## config.mk

```make
export PLATFORM = ihp-sg13g2
export DESIGN_NAME = receiver_timing_control
export DESIGN_NICKNAME = d
export VERILOG_FILES = /design/src/rtl/uart_pkg.sv /design/src/rtl/rx_sync.sv /design/src/rtl/receiver_timing_control.sv
export SDC_FILE = /design/constraint.sdc
export NUM_CORES = 1
export LEC_CHECK = 0
export ABC_AREA = 1
export BUFFER_PORTS_ARGS = -buffer_cell sg13g2_buf_2
export CAP_MARGIN = 25
export CORE_MARGIN = 18
export CORE_UTILIZATION = 45
export CTS_CLUSTER_SIZE = 5
export DETAILED_ROUTE_END_ITERATION = 10
export PLACE_DENSITY = 0.73
export SYNTH_ARGS = -nofsm -noshare
export SYNTH_HDL_FRONTEND = slang
export SYNTH_SLANG_ARGS = --single-unit
```

## constraint.sdc

```tcl
create_clock -name BCLK -period 1.97 [get_ports BCLK]
set_input_delay 0.4925 -clock BCLK [delete_from_list [all_inputs] [get_ports BCLK]]
set_output_delay 0.4925 -clock BCLK [all_outputs]
set_load 0.02 [all_outputs]
```

## src/rtl/uart_pkg.sv

```systemverilog
// Shared UART receive definitions: receiver states, LCR field positions,
// word-length codes and the parity rule.
package uart_pkg;

    localparam int OVERSAMPLE_DEFAULT = 16;

    localparam int LCR_WLS_LSB = 0;
    localparam int LCR_WLS_MSB = 1;
    localparam int LCR_PEN     = 3;
    localparam int LCR_EPS     = 4;
    localparam int LCR_STICK   = 5;

    typedef enum logic [1:0] {
        WLS_5 = 2'b00,
        WLS_6 = 2'b01,
        WLS_7 = 2'b10,
        WLS_8 = 2'b11
    } wls_e;

    typedef enum logic [2:0] {
        RX_IDLE,
        RX_START,
        RX_DATA,
        RX_PARITY,
        RX_STOP
    } rx_state_e;

    // Index of the final data bit: 5..8-bit words end at bit 4..7.
    function automatic logic [2:0] last_bit_idx(input wls_e wls);
        return {1'b1, wls};
    endfunction

    function automatic logic expected_parity(input logic [7:0] data,
                                             input logic       eps,
                                             input logic       stick);
        if (stick) begin
            return ~eps;
        end
        return eps ? ^data : ~^data;
    endfunction

endpackage

```

## src/rtl/rx_sync.sv

```systemverilog
// Multi-stage synchronizer for the asynchronous serial line plus a
// falling-edge detector used to spot the start bit.
module rx_sync #(
    parameter int SYNC_STAGES = 2
) (
    input  logic BCLK,
    input  logic RST,
    input  logic rx_in,
    output logic rxs,
    output logic start_edge
);

    logic [SYNC_STAGES-1:0] sync_q;
    logic [SYNC_STAGES-1:0] sync_d;
    logic                   rxs_prev_q;
    logic                   rxs_prev_d;

    always_comb begin
        sync_d     = {sync_q[SYNC_STAGES-2:0], rx_in};
        rxs_prev_d = sync_q[SYNC_STAGES-1];
    end

    // Reset to the idle-line level so leaving reset never looks like a start bit.
    always_ff @(posedge BCLK or posedge RST) begin
        if (RST) begin
            sync_q     <= '1;
            rxs_prev_q <= 1'b1;
        end else begin
            // NOTE: non-blocking assignments so every flop samples pre-edge values.
            sync_q     <= sync_d;
            rxs_prev_q <= rxs_prev_d;
        end
    end

    assign rxs        = sync_q[SYNC_STAGES-1];
    assign start_edge = rxs_prev_q & ~rxs;

endmodule

```

## src/rtl/receiver_timing_control.sv

```systemverilog
// UART receive engine on the 16x baud clock: start detect, mid-bit sampling,
// character assembly into RBR and 16550-style line-status flags.
module receiver_timing_control
    import uart_pkg::*;
#(
    parameter int OVERSAMPLE  = OVERSAMPLE_DEFAULT,
    parameter int SYNC_STAGES = 2
) (
    input  logic       BCLK,
    input  logic       RST,
    input  logic       rx_in,
    input  logic [7:0] LCR,
    input  logic       rbr_read,
    input  logic       lsr_read,
    output logic [7:0] rbr,
    output logic       data_ready,
    output logic       parity_error,
    output logic       framing_error,
    output logic       break_int,
    output logic       overrun_error,
    output logic       rx_busy
);

    localparam int               CNT_W    = $clog2(OVERSAMPLE);
    localparam logic [CNT_W-1:0] CNT_MID  = CNT_W'(OVERSAMPLE / 2 - 1);
    localparam logic [CNT_W-1:0] CNT_LAST = CNT_W'(OVERSAMPLE - 1);

    logic rxs;
    logic start_edge;

    rx_sync #(
        .SYNC_STAGES(SYNC_STAGES)
    ) u_rx_sync (
        .BCLK      (BCLK),
        .RST       (RST),
        .rx_in     (rx_in),
        .rxs       (rxs),
        .start_edge(start_edge)
    );

    rx_state_e        state_q, state_d;
    logic [CNT_W-1:0] cnt_q, cnt_d;
    logic [2:0]       bit_idx_q, bit_idx_d;
    logic [7:0]       data_q, data_d;
    wls_e             wls_q, wls_d;
    logic             pen_q, pen_d;
    logic             eps_q, eps_d;
    logic             stick_q, stick_d;
    logic             par_pend_q, par_pend_d;
    logic             all_zero_q, all_zero_d;

    logic [7:0]       rbr_q, rbr_d;
    logic             data_ready_q, data_ready_d;
    logic             parity_error_q, parity_error_d;
    logic             framing_error_q, framing_error_d;
    logic             break_int_q, break_int_d;
    logic             overrun_error_q, overrun_error_d;

    logic             tick_last;
    logic [CNT_W-1:0] cnt_step;
    logic             load;
    logic             lcr_unused;

    assign tick_last  = (cnt_q == CNT_LAST);
    assign cnt_step   = tick_last ? '0 : cnt_q + CNT_W'(1);
    assign lcr_unused = ^{LCR[7:6], LCR[2]};

    always_comb begin
        // NOTE: defaults first so every path assigns every signal and no latch is inferred.
        state_d    = state_q;
        cnt_d      = cnt_q;
        bit_idx_d  = bit_idx_q;
        data_d     = data_q;
        wls_d      = wls_q;
        pen_d      = pen_q;
        eps_d      = eps_q;
        stick_d    = stick_q;
        par_pend_d = par_pend_q;
        all_zero_d = all_zero_q;
        load       = 1'b0;

        case (state_q)
            RX_IDLE: begin
                cnt_d = '0;
                if (start_edge) begin
                    state_d = RX_START;
                end
            end
            RX_START: begin
                cnt_d = cnt_step;
                if (cnt_q == CNT_MID) begin
                    if (!rxs) begin
                        // Frame format is frozen here for the rest of the character.
                        state_d    = RX_DATA;
                        cnt_d      = '0;
                        bit_idx_d  = '0;
                        data_d     = '0;
                        wls_d      = wls_e'(LCR[LCR_WLS_MSB:LCR_WLS_LSB]);
                        pen_d      = LCR[LCR_PEN];
                        eps_d      = LCR[LCR_EPS];
                        stick_d    = LCR[LCR_STICK];
                        par_pend_d = 1'b0;
                        all_zero_d = 1'b1;
                    end else begin
                        state_d = RX_IDLE;
                    end
                end
            end
            RX_DATA: begin
                cnt_d = cnt_step;
                if (tick_last) begin
                    data_d[bit_idx_q] = rxs;
                    all_zero_d        = all_zero_q & ~rxs;
                    if (bit_idx_q == last_bit_idx(wls_q)) begin
                        state_d = pen_q ? RX_PARITY : RX_STOP;
                    end else begin
                        bit_idx_d = bit_idx_q + 3'd1;
                    end
                end
            end
            RX_PARITY: begin
                cnt_d = cnt_step;
                if (tick_last) begin
                    par_pend_d = (rxs != expected_parity(data_q, eps_q, stick_q));
                    all_zero_d = all_zero_q & ~rxs;
                    state_d    = RX_STOP;
                end
            end
            RX_STOP: begin
                cnt_d = cnt_step;
                if (tick_last) begin
                    load    = 1'b1;
                    state_d = RX_IDLE;
                end
            end
            default: begin
                state_d = RX_IDLE;
                cnt_d   = '0;
            end
        endcase
    end

    // On the load edge rxs is the stop-bit sample; set terms win over lsr_read clears.
    always_comb begin
        rbr_d           = load ? data_q : rbr_q;
        data_ready_d    = (data_ready_q & ~rbr_read) | load;
        overrun_error_d = (overrun_error_q & ~lsr_read) | (load & data_ready_q & ~rbr_read);
        parity_error_d  = (parity_error_q & ~lsr_read) | (load & par_pend_q);
        framing_error_d = (framing_error_q & ~lsr_read) | (load & ~rxs);
        break_int_d     = (break_int_q & ~lsr_read) | (load & all_zero_q & ~rxs);
    end

    always_ff @(posedge BCLK or posedge RST) begin
        if (RST) begin
            state_q         <= RX_IDLE;
            cnt_q           <= '0;
            bit_idx_q       <= '0;
            data_q          <= '0;
            wls_q           <= WLS_5;
            pen_q           <= 1'b0;
            eps_q           <= 1'b0;
            stick_q         <= 1'b0;
            par_pend_q      <= 1'b0;
            all_zero_q      <= 1'b0;
            rbr_q           <= '0;
            data_ready_q    <= 1'b0;
            parity_error_q  <= 1'b0;
            framing_error_q <= 1'b0;
            break_int_q     <= 1'b0;
            overrun_error_q <= 1'b0;
        end else begin
            state_q         <= state_d;
            cnt_q           <= cnt_d;
            bit_idx_q       <= bit_idx_d;
            data_q          <= data_d;
            wls_q           <= wls_d;
            pen_q           <= pen_d;
            eps_q           <= eps_d;
            stick_q         <= stick_d;
            par_pend_q      <= par_pend_d;
            all_zero_q      <= all_zero_d;
            rbr_q           <= rbr_d;
            data_ready_q    <= data_ready_d;
            parity_error_q  <= parity_error_d;
            framing_error_q <= framing_error_d;
            break_int_q     <= break_int_d;
            overrun_error_q <= overrun_error_d;
        end
    end

    assign rbr           = rbr_q;
    assign data_ready    = data_ready_q;
    assign parity_error  = parity_error_q;
    assign framing_error = framing_error_q;
    assign break_int     = break_int_q;
    assign overrun_error = overrun_error_q;
    assign rx_busy       = (state_q != RX_IDLE);

endmodule

```

==> results of run 1 <==
kinds of logic after synthesis:
| group | after synthesis | share of synthesized area |
|---|---|---|
| simple gates | 78 | 0.1799 |
| flops | 41 | 0.5577 |
| mux | 10 | 0.05038 |
| compound gates | 39 | 0.1023 |
| buf+inv | 37 | 0.06549 |
| xor+xnor | 11 | 0.04433 |
state kept, by name, summed over array words and instances (netlist names):
| signal | count |
|---|---|
| data_q | 8 |
| eps_q | 1 |
| state_q | 3 |
| u_rx_sync.rxs_prev_q | 1 |
| cnt_q | 4 |
| all_zero_q | 1 |
| u_rx_sync.sync_q | 2 |
| wls_q | 2 |
| pen_q | 1 |
| par_pend_q | 1 |
| bit_idx_q | 3 |
| stick_q | 1 |
| data_ready | 1 |
| break_int | 1 |
| framing_error | 1 |
| overrun_error | 1 |
| parity_error | 1 |
| rbr | 8 |
worst max-delay path, stage by stage (launching register included):
cell      delay (ns)
dfrbpq_1        0.26
inv_1           0.14
nor2_2          0.10
nand2_2         0.09
buf_1           0.19
o21ai_1         0.12
nand2_1         0.10
nor2_1          0.07
nand3_1         0.09
nand2_1         0.04
final timing paths:
kind / endpoint / cells past startpoint / startpoint
setup / recovery: par_pend_q / 9 / u_rx_sync.sync_q[1]
hold / removal: u_rx_sync.sync_q[1] / 0 / u_rx_sync.sync_q[0]
setup reg to reg: par_pend_q / 9 / u_rx_sync.sync_q[1]
hold reg to reg: u_rx_sync.sync_q[1] / 0 / u_rx_sync.sync_q[0]
max in group asynchronous: data_q[1] / 4 / RST
min in group asynchronous: state_q[2] / 2 / RST
cell usage in the layout (no fill, tap or decap):
master and count:
dfrbpq_1 41, inv_1 37, nand2_1 31, buf_2 23
o21ai_1 21, nor2_1 15, a21oi_1 14, nor3_1 10
mux2_1 10, buf_1 10, buf_4 9, nand3_1 8
nand2_2 8, xnor2_1 7, xor2_1 4, inv_2 3
nor2_2 3, inv_4 2, nand4_1 2, a21o_1 2
nand2b_1 1, a21o_2 1, a22oi_1 1
power groups by stage:
| stage | logic (mW) | clock network (mW) | registers, mW |
|---|---|---|---|
| CTS | 0.283 | 0.378 | 1.32 |
| finish | 0.282 | 0.368 | 1.32 |
| global route | 0.327 | 0.416 | 1.32 |
| floorplan | 0.220 | 0 | 1.32 |
| global placement | 0.273 | 0 | 1.33 |
| detailed placement | 0.280 | 0 | 1.33 |
final cells by class:
type | count | area, um2 | share of cell area
timing repair buffer | 33 | 281.2 | 0.06991
clock buffer | 9 | 130.6 | 0.03248
multi-input combinational | 138 | 1357 | 0.3374
clock inverter | 7 | 38.10 | 0.009472
sequential | 41 | 2009 | 0.4993
inverter | 35 | 206.8 | 0.05142
metal layers:
| metal | track usage | part of all wire |
|---|---|---|
| Metal3 | 0.07715 | 0.46 |
| Metal4 | 0 | 0.0077 |
| Metal2 | 0.1223 | 0.54 |
| Metal5 | 0 | 0 |
through the flow:
| stage | power, mW | hold WS [ns] | instances | utilization |
|---|---|---|---|---|
| floorplan | 1.539 | 0.1836 | 216 | - |
| global placement | 1.603 | 0.1852 | 247 | 0.4992 |
| detailed placement | 1.613 | 0.1842 | 247 | 0.4992 |
| CTS | 1.980 | 0.1967 | 263 | 0.5210 |
| global route | 2.067 | 0.1991 | 263 | 0.5210 |
| finish | 1.968 | 0.1964 | 263 | 0.5210 |
==> results.ini, run 1 <==
[drt]
route.metal3.wl_mm=2.300
number_of_nets_still_failing_antenna_checks_after_routing=0
route.detailed.drc=0
routed-via-count=1448
via_to_cell_ratio=5.506
first_iter_violations=79
totalWireLength_mm=5.042
wire_per_inst_um=19.17
drtPass1Iterations=4
wl_metal4_um=39
detail_route.wirelength.metal2_mm=2.702

[timing]
final.setup.worst_slack_ns=0.6658
max_clock_freq_ghz=0.7668
timing_worst_slew_pin_value_ns=0.2751
setup-violations-final=0
max_slew_headroom=0.8903
drv_fanout=0
timing.setup.tns_ns=0
final_min_period_ns=1.304
drv_slew=0
finalCritPeriodShare=0.6620
clock_skew_ns=0.003461
timing_hold_violations_final=0
rsz0062_at_grt=no

[power_and_ir_drop]
power_frac_clock=0.187
power.switching_fraction=0.2119
power.density_cell_area_nw_per_um2=489.2
netSwitchingPower_uw=417.0
power_internal_mw=1.550
ir_worst_vdd_v=0.004800
total_leakage_power_nw=249.4
p_comb_frac=0.143
sequential_group_share_of_total_power=0.670

[yosys]
synthTopCellsByCount=dfrbpq_1, nand2_1, inv_1
synth.cell_area_um2=3602
syn-instance-count=216
ys_ff_latch=41
synth.most_common_cell=dfrbpq_1
dominantRegCellSynth=dfrbpq_1
yosysUniqueCellTypes=21
synth.largest_area_cell=dfrbpq_1
post-synth-top-area-fraction=0.5577
synth-seq-area-share=0.5577
synth.net_count=229
yosysWarnings=1
synth.area.top_cells=dfrbpq_1, nand2_1, o21ai_1
mean_instance_size_in_the_synthesized_netlist_um2=16.67

[clocking]
ctsHtreeMaxLevel=3
max-clock-path-buffers=2
cts_repair_resize_count=0
clock_sinks=41
cts_buffers=9
cts.repair_timing.setup_buffer_count=0
post_cts_hold_buffer_count=0
cts_tree=built
clock_transition_at_the_registers_of_the_reported_paths_ns=0.04
root_buffer=buf_4
insertion_delay_ns=0.23

[global_route]
grt_start_max_net_pins=9
global_route.overflow_total=0
antenna_violations_before_repair=0
vias_in_the_first_global_route=1500
global_route.usage.total=0.04848
grt_pass1_wl_mm=8.424

[placed_design]
place.port_buffers=23
placement.setup.worst_slack_ns=0.6796
placedInstanceArea_um2=3854
finalWeightedCongestion=0.4632
detailedPlacementHpwl_mm=3.888

[die]
die_y_um=125.5
core-area_um2=7720
floorplan.die_area_um2=15740
std_cell_rows=23
tap-cell-count=0
initial_utilization=0.4665
floorplan.die.width_um=125.5
boundaryPins=27

[setup_path]
cp_max_fo=8
worst-endpoint-required_ns=2.08
worst-endpoint-arrival_ns=1.42
cp-start-kind=flop
setup_slack_reg_to_reg_ns=0.67
setup.worst_path.end_class=flop
crit_type=flop to flop

[min_path]
hold_class=flop to flop

[outcome]
status=completed

[layout]
fill_cells=437
antennaDiodeCount=0
area.growth.synth_to_final_pct=11.69
design_area_um2=4023
design.final.nets=271
drive_gt1_frac=0.1863

[flow_run]
maxCapViolCount=0

Power figures use the tool's default switching activity.
==> run 2: changes to the inputs <==
==> constraint.sdc (replaced) <==
create_clock -name BCLK -period 1.3 [get_ports BCLK]
set_input_delay 0.325 -clock BCLK [delete_from_list [all_inputs] [get_ports BCLK]]
set_output_delay 0.325 -clock BCLK [all_outputs]
set_load 0.02 [all_outputs]
==> results.ini, run 2 (same netlist as run 1, synthesis figures left out) <==
[timing]
rsz0062_at_grt=no
clock_skew_ns=0.007107
max_slew_headroom=0.8954
timing_worst_slew_pin_value_ns=0.2622
setup-violations-final=0
timing.setup.tns_ns=0
timing_hold_violations_final=0
drv_fanout=0
final.setup.worst_slack_ns=0.1585
drv_slew=0
final_min_period_ns=1.142
timing.hold.ws_ns=0.1957
finalCritPeriodShare=0.8781
max_clock_freq_ghz=0.8760

[die]
die_y_um=125.5
initial_utilization=0.4665
floorplan.die.width_um=125.5
boundaryPins=27
std_cell_rows=23
core-area_um2=7720
tap-cell-count=0
floorplan.die_area_um2=15740

[placed_design]
place.port_buffers=23
placement.setup.worst_slack_ns=0.1690
detailedPlacementHpwl_mm=4.183
place_inst=248
finalWeightedCongestion=0.4547
placedInstanceArea_um2=3870

[layout]
finalCoreUtilization=0.5231
mostFrequentLayoutCell=dfrbpq_1
area.growth.synth_to_final_pct=12.14
finish.cell_count_without_fillers=264
design.final.nets=272
drive_gt1_frac=0.2045
antennaDiodeCount=0
top_library_cells_by_usage_in_the_layout_fill_and_taps_aside=dfrbpq_1, inv_1, nand2_1
design_area_um2=4039

[power_and_ir_drop]
ir_worst_vdd_v=0.004846
power.density_cell_area_nw_per_um2=740.2
total_leakage_power_nw=248.3
p_total_mw=2.990

[setup_path]
worst-endpoint-arrival_ns=1.25
r2r-start=cnt_q[0]
worst-endpoint-required_ns=1.41
timing.reg2reg.worst_path_depth=10
cp_max_fo=5
crit_type=flop to flop
cp-start-kind=flop
critical_path.startpoint=cnt_q[0]
setup.worst_path.end_class=flop

[global_route]
global_route.overflow_total=0
grt_start_max_net_pins=9
global_route.usage.total=0.05048
grt_pass1_wl_mm=8.676
vias_in_the_first_global_route=1488
antenna_violations_before_repair=0

[clocking]
insertion_delay_ns=0.23
clock_sinks=41
cts_tree=built
cts.repair_timing.setup_buffer_count=0
ctsHtreeMaxLevel=3
cts_buffers=9
root_buffer=buf_4
clock_transition_at_the_registers_of_the_reported_paths_ns=0.05
max-clock-path-buffers=2
post_cts_hold_buffer_count=0
cts_repair_resize_count=0

[min_path]
worst_hold_path.num_cells=2
hold_class=input port to flop
timing.hold.worst.start=rx_in

[drt]
routed-via-count=1461
wire_per_inst_um=20.37
first_iter_violations=51
via_to_cell_ratio=5.534
drtPass1Iterations=4
route.detailed.drc=0
totalWireLength_mm=5.377
number_of_nets_still_failing_antenna_checks_after_routing=0

[flow_run]
maxCapViolCount=0

[outcome]
status=completed

## run 2: cell types whose count changed in the layout (fill, tap and decap cells not counted), sizes merged
cell	previous run	this run
buf	42	43
## run 2: path summary, 6_finish.rpt
check	slack, ns	endpoint
worst max register to register	0.16	par_pend_q
min in group asynchronous	0.37	eps_q
max in group asynchronous	0.58	data_q[5]
worst min-delay path	0.20	u_rx_sync.sync_q[0]
worst min register to register	0.20	u_rx_sync.sync_q[1]
worst max-delay path	0.16	par_pend_q
## run 2: area by class of cell
type                            count  area [um2]
Inverter                           35       206.8
Sequential cell                    41        2009
Clock buffer                        9       130.6
Timing Repair Buffer               34       297.6
Fill cell                         445        3681
Multi-Input combinational cell    138        1357
Clock inverter                      7       38.10
## run 2: where the power goes
group | total (mW) | switching (mW) | internal [mW]
Combinational | 0.441 | 0.281 | 0.160
Sequential | 1.99 | 0.0736 | 1.92
Clock | 0.554 | 0.283 | 0.270
## run 2: critical path: stages (launching register included)
cell,delay [ns]
dfrbpq_1,0.22
nand2_2,0.07
inv_2,0.04
nand2_2,0.07
nor2_1,0.13
nand2_2,0.12
o21ai_1,0.09
nand2_1,0.10
nor2_1,0.07
nand3_1,0.09
nand2_1,0.04
## run 2: per-layer routing
| layer | GRT usage | wire length (um) |
|---|---|---|
| Metal5 | 0 | 0 |
| Metal3 | 0.07873 | 2382 |
| Metal2 | 0.1295 | 2921 |
| Metal4 | 0 | 73 |
==> run 3: changes to the inputs <==
--- a/config.mk
+++ b/config.mk
@@ -8,7 +8,7 @@
 export ABC_AREA = 1
 export BUFFER_PORTS_ARGS = -buffer_cell sg13g2_buf_2
 export CAP_MARGIN = 25
-export CORE_MARGIN = 18
+export CORE_ASPECT_RATIO = 1.75
 export CORE_UTILIZATION = 45
 export CTS_CLUSTER_SIZE = 5
 export DETAILED_ROUTE_END_ITERATION = 10
==> results.ini, run 3 (same netlist as run 1, synthesis figures left out) <==
[global_route]
vias_in_the_first_global_route=1457
grt_start_max_net_pins=9
antenna_violations_before_repair=0
grt_pass1_wl_mm=8.791
global_route.usage.total=0.05309
global_route.overflow_total=0

[drt]
first_iter_violations=90
number_of_nets_still_failing_antenna_checks_after_routing=0
drtPass1Iterations=4
routed-via-count=1408
route.detailed.drc=0
via_to_cell_ratio=5.354
totalWireLength_mm=5.225
wire_per_inst_um=19.87

[timing]
finalCritPeriodShare=0.8842
timing_worst_slew_pin_value_ns=0.2438
clock_skew_ns=0.007542
setup-violations-final=0
timing_hold_violations_final=0
drv_slew=0
max_slew_headroom=0.9028
rsz0062_at_grt=no
drv_fanout=0
max_clock_freq_ghz=0.8700
timing.setup.tns_ns=0
final_min_period_ns=1.149

[clocking]
cts_repair_resize_count=0
cts.repair_timing.setup_buffer_count=0
post_cts_hold_buffer_count=0
ctsHtreeMaxLevel=3
clock_sinks=41
clock_transition_at_the_registers_of_the_reported_paths_ns=0.05
insertion_delay_ns=0.24
root_buffer=buf_4
cts_buffers=9
cts_tree=built
max-clock-path-buffers=2

[min_path]
hold_class=input port to flop

[die]
tap-cell-count=0
die_y_um=153.3
boundaryPins=27
floorplan.die_area_um2=15740
std_cell_rows=30
floorplan.die.width_um=102.6
initial_utilization=0.4726
core-area_um2=7620

[power_and_ir_drop]
power_internal_mw=2.351
total_leakage_power_nw=239.0
p_comb_frac=0.146
power.switching_fraction=0.2139
sequential_group_share_of_total_power=0.666
power.density_cell_area_nw_per_um2=740.4
ir_worst_vdd_v=0.007943
power_frac_clock=0.187
p_total_mw=2.992
netSwitchingPower_uw=640.0

[layout]
fill_cells=447
mostFrequentLayoutCell=dfrbpq_1
finish.cell_count_without_fillers=263
multi_input_area_um2=1357
regArea_um2=2009
area.growth.synth_to_final_pct=12.19
design.final.nets=271
drive_gt1_frac=0.1939
antennaDiodeCount=0
top_library_cells_by_usage_in_the_layout_fill_and_taps_aside=dfrbpq_1, inv_1, nand2_1

[setup_path]
cp-start-kind=flop
worst-endpoint-required_ns=0.98
crit_type=flop to output port
worst-endpoint-arrival_ns=0.82
setup.worst_path.end_class=output port
cp_max_fo=5

[flow_run]
maxCapViolCount=0

[placed_design]
finalWeightedCongestion=0.4630
detailedPlacementHpwl_mm=4.115
place_inst=247
place.port_buffers=23

[outcome]
status=completed

[run 3: cell count changes in the layout (fill, tap and decap cells not counted), sizes merged]
cell  before  now
buf       43   42
[run 3: power by group through the flow]
| stage | Clock, mW | Sequential [mW] | Combinational (mW) |
|---|---|---|---|
| 6_report | 0.561 | 1.99 | 0.437 |
| 5_1_grt | 0.627 | 2.01 | 0.499 |
| 4_1_cts | 0.575 | 1.99 | 0.437 |
| 3_5_place_dp | 0 | 2.02 | 0.431 |
| 3_3_place_gp | 0 | 2.01 | 0.422 |
| 2_1_floorplan | 0 | 2.00 | 0.333 |
[run 3: final timing paths]
kind | end | start | cells past startpoint | slack, ns
max in group asynchronous | wls_q[1] | RST | 4 | 0.63
min in group asynchronous | state_q[1] | RST | 3 | 0.39
min | u_rx_sync.sync_q[0] | rx_in | 2 | 0.19
max | rx_busy | state_q[0] | 3 | 0.15
max reg2reg | par_pend_q | state_q[2] | 9 | 0.16
min reg2reg | u_rx_sync.sync_q[1] | u_rx_sync.sync_q[0] | 0 | 0.20
[run 3: critical path, cell delays in order (launching register included)]
cell      delay, ns
dfrbpq_1       0.22
inv_1          0.09
nand3_1        0.15
buf_2          0.14
[run 3: final cells by class]
| class | instances | area share |
|---|---|---|
| multi-input cells | 138 | 0.3359 |
| clock buffers | 9 | 0.03233 |
| flip-flops and latches | 41 | 0.4971 |
| clock inverters | 7 | 0.009430 |
| inverters | 35 | 0.05119 |
| repair buffers | 33 | 0.07409 |
[run 3: metal layers]
metal | routed length [um] | up-vias | GRT usage
Metal1 | - | 822 | -
Metal2 | 3289 | 568 | 0.1598
Metal3 | 1848 | 18 | 0.06548
Metal4 | 87 | 0 | 0
Metal5 | 0 | - | 0
[run 3: stage by stage]
step / hold slack (ns) / utilization / worst slack (ns) / cell area, um2
4_1_cts: 0.1831 / 0.5302 / 0.1373 / 4041
5_1_grt: 0.1627 / 0.5302 / 0.04036 / 4041
6_report: 0.1913 / 0.5302 / 0.1506 / 4041
2_1_floorplan: 0.1836 / - / 0.05285 / 3602
3_5_place_dp: 0.1856 / 0.5081 / 0.1835 / 3872
3_3_place_gp: 0.1843 / 0.5081 / 0.2074 / 3872
